--- config.mk ---
export PLATFORM = ihp-sg13g2
export DESIGN_NAME = ds1302_cmd_arbiter
export DESIGN_NICKNAME = d
export VERILOG_FILES = /design/src/rtl/ds1302_cmd_arbiter_pkg.sv /design/src/rtl/ds1302_cmd_arbiter_rr.sv /design/src/rtl/ds1302_cmd_arbiter.sv
export SDC_FILE = /design/constraint.sdc
export NUM_CORES = 1
export LEC_CHECK = 0
export BUFFER_PORTS_ARGS = -buffer_cell sg13g2_buf_2
export CAP_MARGIN = 40
export CORE_MARGIN = 30
export CORE_UTILIZATION = 30
export CTS_CLUSTER_DIAMETER = 120
export DETAILED_ROUTE_END_ITERATION = 10
export RECOVER_POWER = 100
export SETUP_SLACK_MARGIN = 0.1
export SLEW_MARGIN = 0
export SYNTH_ARGS = -nofsm -noshare
export SYNTH_HDL_FRONTEND = slang
export SYNTH_SLANG_ARGS = --single-unit
--- constraint.sdc ---
create_clock -name clk -period 1.9 [get_ports clk]
set_clock_uncertainty 0.1 [all_clocks]
set_input_delay 0.095 -clock clk [delete_from_list [all_inputs] [get_ports clk]]
set_output_delay 0.095 -clock clk [all_outputs]
set_load 0.02 [all_outputs]
--- src/rtl/ds1302_cmd_arbiter_pkg.sv ---
// Shared definitions for blocks that drive the ds1302_module command port:
// one-hot command codes, arbiter FSM encoding and counter widths.
package ds1302_cmd_arbiter_pkg;

    // One-hot command codes understood by ds1302_module
    localparam logic [7:0] WR_UNPROTECT = 8'h80;
    localparam logic [7:0] WR_HOUR      = 8'h40;
    localparam logic [7:0] WR_MIN       = 8'h20;
    localparam logic [7:0] WR_SEC       = 8'h10;
    localparam logic [7:0] WR_PROTECT   = 8'h08;
    localparam logic [7:0] RD_HOUR      = 8'h04;
    localparam logic [7:0] RD_MIN       = 8'h02;
    localparam logic [7:0] RD_SEC       = 8'h01;

    // Counter widths for the command arbiter
    localparam int CMD_W = 8;
    localparam int TO_W  = 24;
    localparam int GAP_W = 4;

    // Arbiter FSM encoding
    typedef enum logic [1:0] {
        ST_IDLE  = 2'd0,
        ST_ISSUE = 2'd1,
        ST_GAP   = 2'd2
    } arb_state_t;

    // A command is legal only if it is exactly one of the eight known codes,
    // which for an 8-bit one-hot space is the same as "exactly one bit set".
    function automatic logic cmd_is_legal(input logic [CMD_W-1:0] cmd);
        case (cmd)
            WR_UNPROTECT, WR_HOUR, WR_MIN, WR_SEC,
            WR_PROTECT, RD_HOUR, RD_MIN, RD_SEC: return 1'b1;
            default:                             return 1'b0;
        endcase
    endfunction

endpackage

--- src/rtl/ds1302_cmd_arbiter_rr.sv ---
// Combinational round-robin picker: starting one past the pointer and
// wrapping modulo NUM_REQ, returns the first asserted request.
module rr_arbiter #(
    parameter  int NUM_REQ = 2,
    localparam int IDX_W   = (NUM_REQ > 1) ? $clog2(NUM_REQ) : 1
) (
    input  logic [NUM_REQ-1:0] req,
    input  logic [IDX_W-1:0]   ptr,
    output logic [IDX_W-1:0]   gnt,
    output logic               valid
);

    // Candidate index, one bit wider so ptr + offset cannot overflow before wrap
    logic [IDX_W:0] cand;

    // Walk the requesters in rotating priority order and keep the first hit
    always_comb begin
        // NOTE: every output and temporary gets a default first so no path
        // through the loop leaves a value unassigned (that would infer a latch).
        gnt   = '0;
        valid = 1'b0;
        cand  = '0;
        for (int i = 1; i <= NUM_REQ; i++) begin
            // NOTE: blocking assignments here model a chain of combinational
            // updates; each iteration sees the value the previous one wrote.
            cand = {1'b0, ptr} + (IDX_W+1)'(i);
            if (cand >= (IDX_W+1)'(NUM_REQ)) begin
                cand = cand - (IDX_W+1)'(NUM_REQ);
            end
            if (!valid && req[cand[IDX_W-1:0]]) begin
                valid = 1'b1;
                gnt   = cand[IDX_W-1:0];
            end
        end
    end

endmodule

--- src/rtl/ds1302_cmd_arbiter.sv ---
// Shares one ds1302_module command port between NUM_REQ requesters.
// Round-robin grant, command held until cmd_done_i or timeout, then a
// fixed cmd-low gap so ds1302_module can settle before the next command.
module ds1302_cmd_arbiter
    import ds1302_cmd_arbiter_pkg::*;
#(
    parameter  int                NUM_REQ     = 2,
    parameter  logic [TO_W-1:0]   TIMEOUT_CYC = 24'd2_000_000,
    parameter  logic [GAP_W-1:0]  GAP_CYC     = 4'd2,
    localparam int                IDX_W       = (NUM_REQ > 1) ? $clog2(NUM_REQ) : 1
) (
    input  logic                       clk,
    input  logic                       rst,
    input  logic [NUM_REQ-1:0]         req_i,
    input  logic [CMD_W*NUM_REQ-1:0]   req_cmd_i,
    output logic [NUM_REQ-1:0]         done_o,
    output logic [NUM_REQ-1:0]         err_o,
    output logic [CMD_W-1:0]           rdata_o,
    output logic                       busy_o,
    output logic [CMD_W-1:0]           cmd_o,
    input  logic                       cmd_done_i,
    input  logic [CMD_W-1:0]           read_data_i
);

    arb_state_t        state;
    logic [IDX_W-1:0]  rr_q;      // last granted requester
    logic [IDX_W-1:0]  gnt_q;     // requester owning the current transaction
    logic [TO_W-1:0]   to_cnt;    // cycles spent in ISSUE
    logic [GAP_W-1:0]  gap_cnt;   // cycles spent in GAP

    logic [IDX_W-1:0]  arb_gnt;
    logic              arb_valid;
    logic [CMD_W-1:0]  cmd_slice [NUM_REQ];
    logic [CMD_W-1:0]  sel_cmd;

    // Unpack the flat command bus so a requester index selects its byte
    for (genvar k = 0; k < NUM_REQ; k++) begin : g_slice
        assign cmd_slice[k] = req_cmd_i[CMD_W*k +: CMD_W];
    end

    assign sel_cmd = cmd_slice[arb_gnt];

    rr_arbiter #(
        .NUM_REQ (NUM_REQ)
    ) u_rr (
        .req   (req_i),
        .ptr   (rr_q),
        .gnt   (arb_gnt),
        .valid (arb_valid)
    );

    // One-hot requester mask for the done/err pulses
    function automatic logic [NUM_REQ-1:0] req_mask(input logic [IDX_W-1:0] idx);
        req_mask      = '0;
        req_mask[idx] = 1'b1;
    endfunction

    // Arbiter FSM with registered outputs: grant, hold command, then gap
    always_ff @(posedge clk) begin
        if (rst) begin
            state   <= ST_IDLE;
            rr_q    <= IDX_W'(NUM_REQ - 1);
            gnt_q   <= '0;
            to_cnt  <= '0;
            gap_cnt <= '0;
            cmd_o   <= '0;
            done_o  <= '0;
            err_o   <= '0;
            rdata_o <= '0;
            busy_o  <= 1'b0;
        end else begin
            // NOTE: non-blocking assignments so every register in this block
            // samples pre-edge values regardless of statement order.
            // done/err are single-cycle pulses; they fall unless set below.
            done_o <= '0;
            err_o  <= '0;

            case (state)
                ST_IDLE: begin
                    if (arb_valid) begin
                        gnt_q  <= arb_gnt;
                        rr_q   <= arb_gnt;
                        busy_o <= 1'b1;
                        if (cmd_is_legal(sel_cmd)) begin
                            cmd_o  <= sel_cmd;
                            to_cnt <= '0;
                            state  <= ST_ISSUE;
                        end else begin
                            // Malformed command: report at once, never drive it
                            done_o  <= req_mask(arb_gnt);
                            err_o   <= req_mask(arb_gnt);
                            gap_cnt <= '0;
                            state   <= ST_GAP;
                        end
                    end
                end

                ST_ISSUE: begin
                    if (cmd_done_i) begin
                        // Completion beats a coincident timeout
                        rdata_o <= read_data_i;
                        done_o  <= req_mask(gnt_q);
                        cmd_o   <= '0;
                        to_cnt  <= '0;
                        gap_cnt <= '0;
                        state   <= ST_GAP;
                    end else if (to_cnt == TIMEOUT_CYC - TO_W'(1)) begin
                        done_o  <= req_mask(gnt_q);
                        err_o   <= req_mask(gnt_q);
                        cmd_o   <= '0;
                        to_cnt  <= '0;
                        gap_cnt <= '0;
                        state   <= ST_GAP;
                    end else begin
                        to_cnt <= to_cnt + TO_W'(1);
                    end
                end

                ST_GAP: begin
                    // cmd_done_i is deliberately ignored here (stale pulse)
                    if (gap_cnt == GAP_CYC - GAP_W'(1)) begin
                        gap_cnt <= '0;
                        busy_o  <= 1'b0;
                        state   <= ST_IDLE;
                    end else begin
                        gap_cnt <= gap_cnt + GAP_W'(1);
                    end
                end

                default: begin
                    cmd_o  <= '0;
                    busy_o <= 1'b0;
                    state  <= ST_IDLE;
                end
            endcase
        end
    end

endmodule

* Yosys cells after proc, flatten, opt, wreduce, memory -nomap -nowiden
Cells that the tools add are included.
Storage, ports and cells: register bits after elaboration 53, input port bits 29, logic and storage cells 113, output and inout port bits 21
Cells by class: magnitude comparators 9, multiplexer cells 53, add/sub/neg operators 6, reductions and logical operators 15, eq/ne operators 17, bitwise operators 3
Operator list (number):
- 2-to-1 mux 24 bit | 4
- 2-to-1 mux 8 bit | 7
- one-hot mux 24 bit (2 select lines) | 1
- adder 24 x 1 -> 24 bit (second input constant) | 1
- == test 24 x 21 -> 1 bit (second input constant) | 1
- one-hot mux 8 bit (3 select lines) | 1
- 2-to-1 mux 2 bit | 10
- 2-to-1 mux 4 bit | 5
- 2-to-1 mux 1 bit | 18
- one-hot mux 4 bit (3 select lines) | 1
- AND reduction 3 bit | 3
- == test 8 x 1 -> 1 bit (second input constant) | 1
- == test 8 x 2 -> 1 bit (second input constant) | 1
- == test 8 x 3 -> 1 bit (second input constant) | 1
- == test 8 x 4 -> 1 bit (second input constant) | 1
- == test 8 x 5 -> 1 bit (second input constant) | 1
- == test 8 x 6 -> 1 bit (second input constant) | 1
- == test 8 x 7 -> 1 bit (second input constant) | 1
- == test 8 bit (second input constant) | 1
- < comparator 1 x 2 -> 1 bit (second input constant) | 4
- != test 2 bit (second input constant) | 4
- one-hot mux 2 bit (2 select lines) | 2
- AND reduction 4 bit | 2
- OR reduction 8 bit | 1
- 21 further kinds | 30

* Logic depth before layout (Yosys ltp)
Gate-level depths: netlist of run 1.
depth after elaboration 22, gate-level depth with buffers 9, depth with buffers taken out 7

* By module
A second synthesis of run 1 with hierarchy kept.
Unflattened totals: cell total of the unflattened synthesis 385, area total of the unflattened synthesis 5760.7 µm²
By module, submodules not included:
- ds1302_cmd_arbiter | instances 1, cells an instance 382, area an instance 5737.1 µm²
- rr_arbiter | instances 1, cells an instance 3, area an instance 23.6 µm²

* Worst setup path after synthesis of run 1
OpenSTA, ideal clock, no wires.
path kind register to register, start point reg to_cnt[1], end point reg to_cnt[22], period minus slack after synthesis 1589 ps, arrival time 1363 ps, stages on the path, launching flop included 10, setup slack 311 ps, data required time 1674 ps, library setup time 126 ps, cells stage by stage dfrbpq_1 -> and4_1 -> buf_8 -> and4_2 -> and4_1 -> nand3_1 -> a21o_1 -> buf_4 -> or4_1 -> a21oi_1
Between the ends: word-level cells in the longest chain between the ends 4
RTL lines:
- from (decl) | RTL line ds1302_cmd_arbiter.sv:28 | logic [TO_W-1:0] to_cnt;
- from (signal assigned) | RTL line ds1302_cmd_arbiter.sv:115 | to_cnt <= to_cnt + TO_W'(1);
- adder 24 x 1 -> 24 bit / == test 24 x 21 -> 1 bit (equally long branches) | RTL line ds1302_cmd_arbiter.sv:115, ds1302_cmd_arbiter.sv:107
- 2-to-1 mux 24 bit (*) | RTL line ds1302_cmd_arbiter.sv:107 | end else if (to_cnt == TIMEOUT_CYC - TO_W'(1)) begin
- 2-to-1 mux 24 bit (*) | RTL line ds1302_cmd_arbiter.sv:99 | if (cmd_done_i) begin
- one-hot mux 24 bit (2 select lines) (*) | RTL line ds1302_cmd_arbiter.sv:78 | case (state)
Every way passes the cells marked *; elsewhere a longest branch is shown, timed or not. A chain may end at the register's enable or synchronous reset.

* Final worst setup path of run 1
start point reg to_cnt[2], end point reg to_cnt[22]
Same word-level chain as after synthesis.

==> results of run 1 <==
metal layers:
layer	global-route usage [%]	routed length (µm)
Metal5	0	0
Metal4	0.07826	425
Metal3	5.754	4653
Metal2	12.12	7595
power breakdown:
part / internal (W) / switching [W]
Combinational: 0.0000982 / 0.000161
Sequential: 0.00155 / 0.0000162
Clock: 0.000180 / 0.000256
Total: 0.00183 / 0.000434
worst max-delay path by stage:
stage	start	endpoint	depth (start not counted)
floorplan	to_cnt[1]	to_cnt[22]	9
global placement	to_cnt[1]	to_cnt[22]	7
detailed placement	req_cmd_i[8]	to_cnt[23]	9
CTS	to_cnt[1]	to_cnt[22]	7
global route	to_cnt[2]	to_cnt[22]	7
finish	to_cnt[2]	to_cnt[22]	7
kinds of logic after synthesis:
logic type / after synthesis / synth area share [%]
other cells: 1 / 0.1254
mux: 3 / 0.9407
flops: 53 / 44.87
buf+inv: 41 / 4.892
compound gates: 103 / 16.99
simple gates: 185 / 30.67
xor+xnor: 6 / 1.505
through the flow:
step / hold slack (ns) / power, W
after global placement: 0.1680 / 0.001820
after CTS: 0.0008432 / 0.002281
after detailed placement: 0.1711 / 0.001828
after floorplan: 0.1008 / 0.001729
final: 0.01224 / 0.002260
after global routing: 0.01150 / 0.002348
worst max-delay path: stages, from the launching register on:
cell and delay [ns]:
dfrbpq_1 0.22, and4_1 0.22, and4_1 0.25, and4_1 0.22
nand3_1 0.16, a21o_2 0.23, or4_1 0.17, a21oi_1 0.07
cells in the final DEF, fill, tap and decap left out:
| cell type | netlist | final |
|---|---|---|
| o21ai_1 | 34 | 34 |
| nor3_1 | 19 | 19 |
| nor2b_1 | 9 | 9 |
| nand3_1 | 15 | 15 |
| and2_1 | 14 | 14 |
| nand3b_1 | 4 | 4 |
| buf_2 | 2 | 29 |
| nand2b_1 | 13 | 12 |
| buf_1 | 14 | 51 |
| dfrbpq_2 | 0 | 1 |
| a221oi_1 | 4 | 4 |
| a21o_1 | 5 | 4 |
| and4_1 | 10 | 11 |
| xor2_1 | 1 | 1 |
| nand2b_2 | 0 | 1 |
| xnor2_1 | 5 | 5 |
| a21oi_2 | 1 | 2 |
| or4_1 | 3 | 3 |
| nand4_1 | 5 | 5 |
| tiehi | 1 | 53 |
| mux2_1 | 3 | 3 |
| nor2_1 | 14 | 14 |
| nand2_1 | 36 | 36 |
| or3_1 | 12 | 12 |
| nor4_1 | 10 | 9 |
| dfrbpq_1 | 53 | 52 |
| and3_1 | 5 | 5 |
| dlygate4sd3_1 | 0 | 13 |
| a21o_2 | 0 | 1 |
| inv_1 | 23 | 26 |
| buf_4 | 1 | 9 |
| a22oi_1 | 2 | 2 |
| a21oi_1 | 57 | 56 |
| or2_1 | 14 | 14 |
| or3_2 | 1 | 1 |
| nor4_2 | 0 | 1 |
registers in the layout, summed over array words and instances, names as in the netlist, 2 cells and up:
name	cells
cmd_o	8
done_o	2
err_o	2
gap_cnt	4
rdata_o	8
state	2
to_cnt	24
timing repair:
action,4_1_cts,5_1_grt
hold buffers,13,0
setup endpoints to repair,0,27
hold endpoints to repair,13,0
setup buffers,0,9
gates resized for setup,0,6
layout make-up:
class / instances / area, µm² / share of cell area (%)
clock buffer: 9 / 130.6 / 1.860
inverter: 23 / 125.2 / 1.783
sequential: 53 / 2598 / 37.00
multi-input combinational: 297 / 2921 / 41.60
timing repair buffer: 93 / 845.5 / 12.04
clock inverter: 3 / 16.33 / 0.2326
tie: 53 / 384.7 / 5.478
==> summary.md, run 1 <==
| Metric | Value |
|---|---|
| Status | `finished, final reports clean` |
| Seq cells post-synth | `53` |
| Syn Inst Count | `392` |
| Min cycle time layout | `1.767 ns` |
| Share of post-route cells with drive strength above 1 | `8.475%` |
| Worst Setup Path Type | `reg -> reg` |
| RR Endpoint | `to_cnt[22]` |
| Crit-path max FO | `8` |
| Hold Path End | `cmd_o[6]` |
| Crit start category | `register` |
| Final setup viols | `0` |
| Worst-Skew Late Latency | `0.25 ns` |
| Non-filler instance count after layout | `531` |
| Fill count | `1238` |
| Synth Flop Type | `dfrbpq_1` |
| Layout area overhead | `21.35%` |
| DP HPWL | `9.946 mm` |
| Synth top cells by count | `a21oi_1 (57), dfrbpq_1 (53), nand2_1 (36), o21ai_1 (34), inv_1 (23)` |
| DP Worst Slack | `0.1266 ns` |
| Row cnt | `36` |
| Gr ovfl total | `0` |
| Synth area leaders | `dfrbpq_1 (45%), a21oi_1 (8.9%), o21ai_1 (5.3%)` |
| CTS Root Cell | `buf_4` |
| Clock sinks | `53` |
| Slew Viols, Final | `0` |
| Hold depth | `3` |
| Dpl cells | `497` |
| Initial antenna violation count | `0` |
| Rel. slew slack | `89.74%` |
| Most frequent cell after synthesis | `a21oi_1` |
| Worst setup margin | `0.1330 ns` |
| Top cell type's share of synthesized area | `44.87%` |
| Req. time, crit path | `1.92 ns` |
| Final instance area | `7022 µm²` |
| Clk pin slew, worst setup/hold paths | `0.05 ns` |
| Syn Area/Cell | `14.76 µm²` |
| Max-Cap Viols | `0` |
| Total number of vias | `3127` |
| CTS buffer count | `9` |
| Reg2Reg Launch Point | `to_cnt[2]` |
| Type of the worst min-delay path | `in -> reg` |
| Worst reg2reg path depth | `7` |
| Arr. time, crit path | `1.79 ns` |
| Measured slew at the worst slew-check pin | `0.2572 ns` |
| RSZ-0062 raised after global routing | `no` |
| Die Y | `198.9 µm` |
| Worst-case clock buffer depth | `2` |
| Leak | `754.5 nW` |
| Well tap count | `0` |
| Starting DRT DRC Count | `182` |
| Fmax | `565.9 MHz` |
| First-pass GRT wire length | `19.68 mm` |
| Routed Antenna Nets | `0` |
| Pin count of the biggest net entering global routing | `9` |
| CP Capture Type | `register` |
| Input/output buffers | `49` |
| Post-synthesis cell area | `5786 µm²` |
| H-tree level count | `3` |
| Final worst path period share | `93.00%` |
| # DRC | `0` |
| Max-fanout violation count | `0` |
| Cell Area, Placed | `6615 µm²` |
| Drt first pass iters | `4` |
| Final core occ | `37.33%` |
| Core area | `18810 µm²` |
| TritonCTS clock tree | `done` |
| Setup slack, reg-to-reg | `0.13 ns` |
| Die footprint | `39550 µm²` |
| Top Ports | `50` |
| Count of final hold-check violations | `0` |
| Hold Path Origin | `req_cmd_i[6]` |
| Post-synth cell types | `33` |
| Syn. warnings | `1` |
| Initial core utilization | `30.76%` |
| GPL Wtd Cong | `0.4764` |
| PD cells | `321.9 nW/µm²` |
| Fin nets | `559` |
| Die X-Extent | `198.9 µm` |
| WL final | `12.67 mm` |
| Post-synthesis sequential area ratio | `44.87%` |
| Maximum VDD drop | `3.672 mV` |
| Average wire per standard cell | `23.87 µm` |
| Vias in the first global route | `3047` |
| GRT Util Overall | `4.308%` |
| Final TNS setup | `0 ns` |
| Cell taking the most area after synthesis | `dfrbpq_1` |
| Via density | `5.889` |
| Diode count | `0` |
Power figures use the tool's default switching activity.
==> run 2, diff against run 1 <==
CORE_ASPECT_RATIO = 0.6   (was not set)
CTS_CLUSTER_SIZE = 8   (was not set)
HOLD_SLACK_MARGIN = 0.06   (was not set)
==> run 2 against run 1 <==
  * Register-to-register slack barely moved
  * Cell count down 2.6%
  * Worst hold slack better by 0.070 ns
  * Largest power group unchanged
==> summary.md, run 2 (synthesis results as in run 1) <==
| Metric | Value |
|---|---|
| Status | `finished, final reports clean` |
| Fill count | `1237 (-0.081%)` |
| Fmax | `570.6 MHz (+0.83%)` |
| Most frequent CP cell | `and4_1` |
| Share of post-route cells with drive strength above 1 | `7.737% (-0.74 points)` |
| Crit start category | `register` |
| Worst reg2reg path depth | `7 (unchanged)` |
| Hold depth | `3 (unchanged)` |
| Hold Path Origin | `req_cmd_i[4]` |
| Vias in the first global route | `3078 (+1.0%)` |
| CP Capture Type | `register` |
| CTS buffer count | `9 (unchanged)` |
| Die X-Extent | `239.3 µm (+20%)` |
| Initial core utilization | `30.53% (-0.22 points)` |
| Max-Cap Viols | `0 (unchanged)` |
| TritonCTS clock tree | `done` |
| Post-CTS setup buffers | `0 (unchanged)` |
| Max reg flops | `24 (unchanged)` |
| Clk pin slew, worst setup/hold paths | `0.03 ns (-0.02 ns)` |
| Non-filler instance count after layout | `517 (-2.6%)` |
| Buffers plus inverters on the worst setup path | `0 (unchanged)` |
| Measured slew at the worst slew-check pin | `0.3178 ns (+0.06063 ns)` |
| Most common cell after layout, fill and taps aside | `a21oi_1` |
| Routed Antenna Nets | `0 (unchanged)` |
| Worst Setup Path Type | `reg -> reg` |
| Initial antenna violation count | `0 (unchanged)` |
| GRT Util Overall | `4.294% (-0.014 points)` |
| Maximum VDD drop | `6.429 mV (+75%)` |
| Core area | `18950 µm² (+0.73%)` |
| Min cycle time layout | `1.752 ns (-0.01462 ns)` |
| Worst path slowest cell | `and4_1` |
| Setup slack, reg-to-reg | `0.15 ns (about the same)` |
| Average wire per standard cell | `24.73 µm (+3.6%)` |
| Worst-Skew Late Latency | `0.18 ns (-0.07 ns)` |
| WL final | `12.78 mm (+0.87%)` |
| Well tap count | `0 (unchanged)` |
| Count of final hold-check violations | `0 (unchanged)` |
| Die footprint | `40100 µm² (+1.4%)` |
| Rel. slew slack | `87.32% (-2.4 points)` |
| RR Endpoint | `to_cnt[22]` |
| First-pass GRT wire length | `20.02 mm (+1.7%)` |
| Final TNS setup | `0 ns (unchanged)` |
| Drt first pass iters | `4 (unchanged)` |
| Max-fanout violation count | `0 (unchanged)` |
| Top Ports | `50 (unchanged)` |
| Input/output buffers | `49 (unchanged)` |
| # DRC | `0 (unchanged)` |
| Most frequent cells in the layout | `a21oi_1 (58), dfrbpq_1 (53), tiehi (53)` |
| H-tree level count | `3 (unchanged)` |
| Req. time, crit path | `1.85 ns (-0.07 ns)` |
| Pin count of the biggest net entering global routing | `9 (unchanged)` |
| CP peak stage delay | `0.24 ns (about the same)` |
| Fin nets | `545 (-2.5%)` |
| Total number of vias | `3051 (-2.4%)` |
| Dpl cells | `496 (-0.20%)` |
| Arr. time, crit path | `1.70 ns (-0.09 ns)` |
| Biggest register | `to_cnt` |
| Slew Viols, Final | `0 (unchanged)` |
| Reg2Reg Launch Point | `to_cnt[2]` |
| Worst-case clock buffer depth | `2 (unchanged)` |
| Cell Area, Placed | `6604 µm² (-0.16%)` |
| Layout area overhead | `19.97%` |
| RSZ-0062 raised after global routing | `no` |
| Crit-path max FO | `8 (unchanged)` |
| Gr ovfl total | `0 (unchanged)` |
| Diode count | `0 (unchanged)` |
| Final instance area | `6942 µm² (-1.1%)` |
| Die Y | `167.6 µm (-16%)` |
| Hold Path End | `cmd_o[4]` |
| CTS Root Cell | `buf_8` |
| DP HPWL | `10.41 mm (+4.7%)` |
| Final setup viols | `0 (unchanged)` |
| GPL Wtd Cong | `0.5220 (+9.6%)` |
| Via density | `5.901 (+0.21%)` |
| Final worst path period share | `92.23% (-0.77 points)` |
| Top Family by Delay on Critical Path | `simple AND/OR/NAND/NOR gates` |
| Clock sinks | `53 (unchanged)` |
| Row cnt | `28 (-22%)` |
| CP Cell Sequence | `and4_1 > and4_1 > and4_1 > nand3_1 > a21o_2 > or4_1 > a21oi_1` |
| Type of the worst min-delay path | `in -> reg` |
| Largest regs | `to_cnt: 24 flops, cmd_o: 8 flops, rdata_o: 8 flops` |
| PD cells | `353.6 nW/µm² (+9.8%)` |
| Starting DRT DRC Count | `187 (+2.7%)` |
| Leak | `772.0 nW (+2.3%)` |
run 2: cell types whose count changed in the layout (fill, tap and decap cells not counted), moves of 2 or more:
cell and delta:
a21oi_1 +2, buf_4 -9, a21oi_2 -2, dlygate4sd3_1 -4
buf_1 -8, buf_2 -2, buf_8 +9
run 2: tightest hold or removal path, stage by stage:
cell and delay (ns):
buf_2 0.08, a21oi_1 0.09, o21ai_1 0.06
run 2: stage by stage:
stage	setup WS, ns	hold slack, ns	util, %	power (W)
after CTS	0.1688	0.06254	36.83	0.002482
after global routing	0.06813	0.06772	36.63	0.002550
after detailed placement	0.1828	0.1692	34.85	0.001832
after global placement	0.1764	0.1651	34.85	0.001823
final	0.1476	0.08236	36.63	0.002454
after floorplan	0.3110	0.1008	-	0.001729
run 2: per-layer routing:
metal   GRT usage [%]  part of all wire [%]  wire length (µm)  vias up
Metal5              0                 0.039                 5        -
Metal1              -                     -                 -     1626
Metal2          9.644                    49              6211     1350
Metal4              0                   2.0               251        2
Metal3          7.713                    49              6315       73
run 2: worst max-delay path by stage:
stage                          from         end  slack [ns]  cells after the start
after floorplan           to_cnt[1]  to_cnt[22]        0.31                      9
after global placement    to_cnt[1]  gap_cnt[2]        0.18                      8
after detailed placement  to_cnt[2]  to_cnt[22]        0.18                      7
after CTS                 to_cnt[1]  to_cnt[22]        0.17                      7
after global routing      to_cnt[2]  to_cnt[22]        0.07                      7
final                     to_cnt[2]  to_cnt[22]        0.15                      7
run 2: timing repair:
item / in CTS / in global routing
gates resized for setup: 0 / 4
endpoints found under the setup margin: 0 / 18
hold endpoints to repair: 9 / 0
hold buffers: 9 / 0
run 2: power breakdown:
part	internal, W	switching [W]
clock	0.000353	0.000272
combinational	0.0000903	0.000166
sequential	0.00156	0.0000163
total	0.00200	0.000454
run 2: area by class of cell:
cell class / count / area [µm²] / area share (%)
tie: 53 / 384.7 / 5.541
clock inverter: 3 / 16.33 / 0.2352
clock buffer: 9 / 212.3 / 3.058
sequential: 53 / 2596 / 37.40
multi-input combinational: 297 / 2903 / 41.82
inverter: 23 / 125.2 / 1.803
timing repair buffer: 79 / 704.0 / 10.14
==> run 3, diff against run 2 <==
CORE_ASPECT_RATIO = not set   (was 0.6)
SYNTH_HIERARCHICAL = 1   (was not set)
TNS_END_PERCENT = 5   (was not set)
==> run 3 against run 2 <==
  * Utilization rose by 2.6 points
  * Sequential share of layout area decreased by 2.3 points
  * Combinational power is 7% lower
  * Flip-flop and latch count unchanged
  * Fmax is 1.6% lower
  * Worst setup slack got worse by 0.029 ns
  * Design area is 6.4% higher
  * Highest routed layer is now Metal4
==> summary.md, run 3 <==
| Metric | Value |
|---|---|
| Fin nets | `575 (+5.5%)` |
| Type of the worst min-delay path | `in -> reg` |
| Diode count | `0 (unchanged)` |
| Min cycle time layout | `1.781 ns (+0.02867 ns)` |
| Max-fanout violation count | `0 (unchanged)` |
| Max-Cap Viols | `0 (unchanged)` |
| Biggest register | `to_cnt` |
| Die X-Extent | `198.6 µm (-17%)` |
| Syn Inst Count | `385 (-1.8%)` |
| DP HPWL | `9.142 mm (-12%)` |
| Layout area overhead | `28.25%` |
| Row cnt | `36 (+29%)` |
| Well tap count | `0 (unchanged)` |
| Fill count | `1229 (-0.65%)` |
| Slew Viols, Final | `0 (unchanged)` |
| Clk pin slew, worst setup/hold paths | `0.05 ns (+0.02 ns)` |
| Starting DRT DRC Count | `123 (-34%)` |
| Drt first pass iters | `4 (unchanged)` |
| Top Ports | `50 (unchanged)` |
| Most frequent cells in the layout | `nand2_1 (53), dfrbpq_1 (53), tiehi (53)` |
| Routed Antenna Nets | `0 (unchanged)` |
| Final setup viols | `0 (unchanged)` |
| Post-synthesis sequential area ratio | `45.07% (+0.20 points)` |
| Die Y | `198.6 µm (+18%)` |
| Synth area leaders | `dfrbpq_1 (45%), a21oi_1 (8.8%), nand2_1 (6.7%)` |
| TritonCTS clock tree | `done` |
| Maximum VDD drop | `4.363 mV (-32%)` |
| Leak | `737.6 nW (-4.5%)` |
| CTS Root Cell | `buf_4` |
| Final TNS setup | `0 ns (unchanged)` |
| Initial antenna violation count | `0 (unchanged)` |
| H-tree level count | `3 (unchanged)` |
| Most frequent cell after synthesis | `a21oi_1` |
| Worst path slowest cell | `dfrbpq_1` |
| Count of final hold-check violations | `0 (unchanged)` |
| Synth top cells by count | `a21oi_1 (56), dfrbpq_1 (53), nand2_1 (53), o21ai_1 (38), inv_1 (24)` |
| Syn Area/Cell | `14.96 µm² (+1.4%)` |
| Input/output buffers | `49 (unchanged)` |
| Final worst path period share | `93.74% (+1.5 points)` |
| PD cells | `296.5 nW/µm² (-16%)` |
| Overall Power | `0.002190 W (-11%)` |
| Fmax | `561.5 MHz (-1.6%)` |
| # DRC | `0 (unchanged)` |
| Post-synth cell types | `32 (-3.0%)` |
| CP Capture Type | `register` |
| CP peak stage delay | `0.20 ns (-0.04 ns)` |
| Pin count of the biggest net entering global routing | `9 (unchanged)` |
| Arr. time, crit path | `1.80 ns (+0.10 ns)` |
| Worst Setup Path Type | `reg -> reg` |
| Share of post-route cells with drive strength above 1 | `11.52% (+3.8 points)` |
| Worst-Skew Late Latency | `0.24 ns (+0.06 ns)` |
| Top cell type's share of synthesized area | `45.07% (+0.20 points)` |
| GPL Wtd Cong | `0.5236 (+0.31%)` |
| Core area | `18810 µm² (-0.73%)` |
| Rel. slew slack | `90.68% (+3.4 points)` |
| RSZ-0062 raised after global routing | `yes` |
| Syn. warnings | `4 (+3)` |
| Average wire per standard cell | `22.00 µm (-11%)` |
| Crit-path max FO | `8 (unchanged)` |
| Total number of vias | `3091 (+1.3%)` |
| Cell taking the most area after synthesis | `dfrbpq_1` |
| WL final | `12.03 mm (-5.9%)` |
| CP Cell Sequence | `a21oi_2 > buf_2 > nand4_1 > buf_2 > nand3_1 > nand4_1 > buf_1 > a21o_1 > a221oi_1 > buf_4 > o21ai_1` |
| Synth Flop Type | `dfrbpq_1` |
| Gr ovfl total | `0 (unchanged)` |
| Req. time, crit path | `1.92 ns (+0.07 ns)` |
| Vias in the first global route | `3061 (-0.55%)` |
| CTS buffer count | `9 (unchanged)` |
| Worst-case clock buffer depth | `2 (unchanged)` |
| Initial core utilization | `30.62% (+0.089 points)` |
| Clock sinks | `53 (unchanged)` |
| Seq cells post-synth | `53 (unchanged)` |
| Status | `finished, final reports clean` |
| Die footprint | `39430 µm² (-1.7%)` |
| First-pass GRT wire length | `19.04 mm (-4.9%)` |
| Crit start category | `register` |
| Max reg flops | `24 (unchanged)` |
| Measured slew at the worst slew-check pin | `0.2338 ns (-0.08404 ns)` |
| Post-synthesis cell area | `5761 µm² (-0.44%)` |
| Via density | `5.651 (-4.2%)` |
| Largest regs | `to_cnt: 24 flops, cmd_o: 8 flops, rdata_o: 8 flops` |
| GRT Util Overall | `4.136% (-0.16 points)` |
## run 3: final cells by class
cell class,count,area (µm²),area share [%]
clock buffer,9,130.6,1.768
clock inverter,3,16.33,0.2210
inverter,24,130.6,1.768
multi-input combinational,289,2910,39.39
sequential,53,2596,35.14
tie,53,384.7,5.206
timing repair buffer,116,1219,16.50
## run 3: kinds of logic after synthesis
logic type / synth area share (%)
other: 0.1260
multiplexers: 3.465
flip-flops: 45.07
AND/OR/NAND/NOR: 27.43
buffers and inverters: 5.260
XOR/XNOR: 1.512
AO/OA/AOI/OAI: 17.13
## run 3: final timing paths
path / slack [ns] / to / startpoint / cells past startpoint
worst min-delay path: 0.08 / cmd_o[1] / req_cmd_i[1] / 4
worst max register to register: 0.12 / cmd_o[1] / rr_q / 11
worst max-delay path: 0.12 / cmd_o[1] / rr_q / 11
worst min register to register: 0.20 / rdata_o[1] / rdata_o[1] / 2
## run 3: metrics by stage
| step | cell area (µm²) | setup WS [ns] | hold slack [ns] | std cells | util (%) |
|---|---|---|---|---|---|
| 2_1_floorplan | 6138 | 0.2836 | 0.1008 | 437 | - |
| 3_3_place_gp | 6668 | 0.05494 | 0.1663 | 499 | 35.45 |
| 3_5_place_dp | 6668 | 0.04213 | 0.1692 | 499 | 35.45 |
| 4_1_cts | 7272 | 0.1029 | 0.06626 | 539 | 38.66 |
| 5_1_grt | 7388 | 0.01439 | 0.06477 | 547 | 39.27 |
| 6_report | 7388 | 0.1189 | 0.07887 | 547 | 39.27 |
## run 3: power breakdown
part | internal (W) | total (W) | switching (W)
Clock | 0.000179 | 0.000419 | 0.000239
Combinational | 0.000117 | 0.000237 | 0.000120
Sequential | 0.00153 | 0.00153 | 0.00000819
Total | 0.00182 | 0.00219 | 0.000367
## run 3: layer usage
metal	routed length [µm]	global-route usage, %	vias up	share of wire, %
Metal1	-	-	1659	-
Metal4	367	0	0	3.0
Metal3	4990	6.303	80	41
Metal5	0	0	-	0
Metal2	6675	10.72	1352	55
## run 3: worst max-delay path, delay by kind of cell (launching register included)
kind / cells / cell delay, ns
DFF: 1 / 0.20
buffers and inverters: 4 / 0.53
and+or+nand+nor: 3 / 0.35
AOI/OAI and AO/OA: 4 / 0.47
## run 3: repair_timing
| action | 4_1_cts | 5_1_grt |
|---|---|---|
| hold buffers | 25 | 0 |
| endpoints found under the setup margin | 22 | 35 |
| setup buffers | 3 | 8 |
| pin swaps | 2 | 12 |
| resized for setup | 2 | 20 |
| endpoints found under the hold margin | 18 | 0 |
| cloned | 0 | 0 |
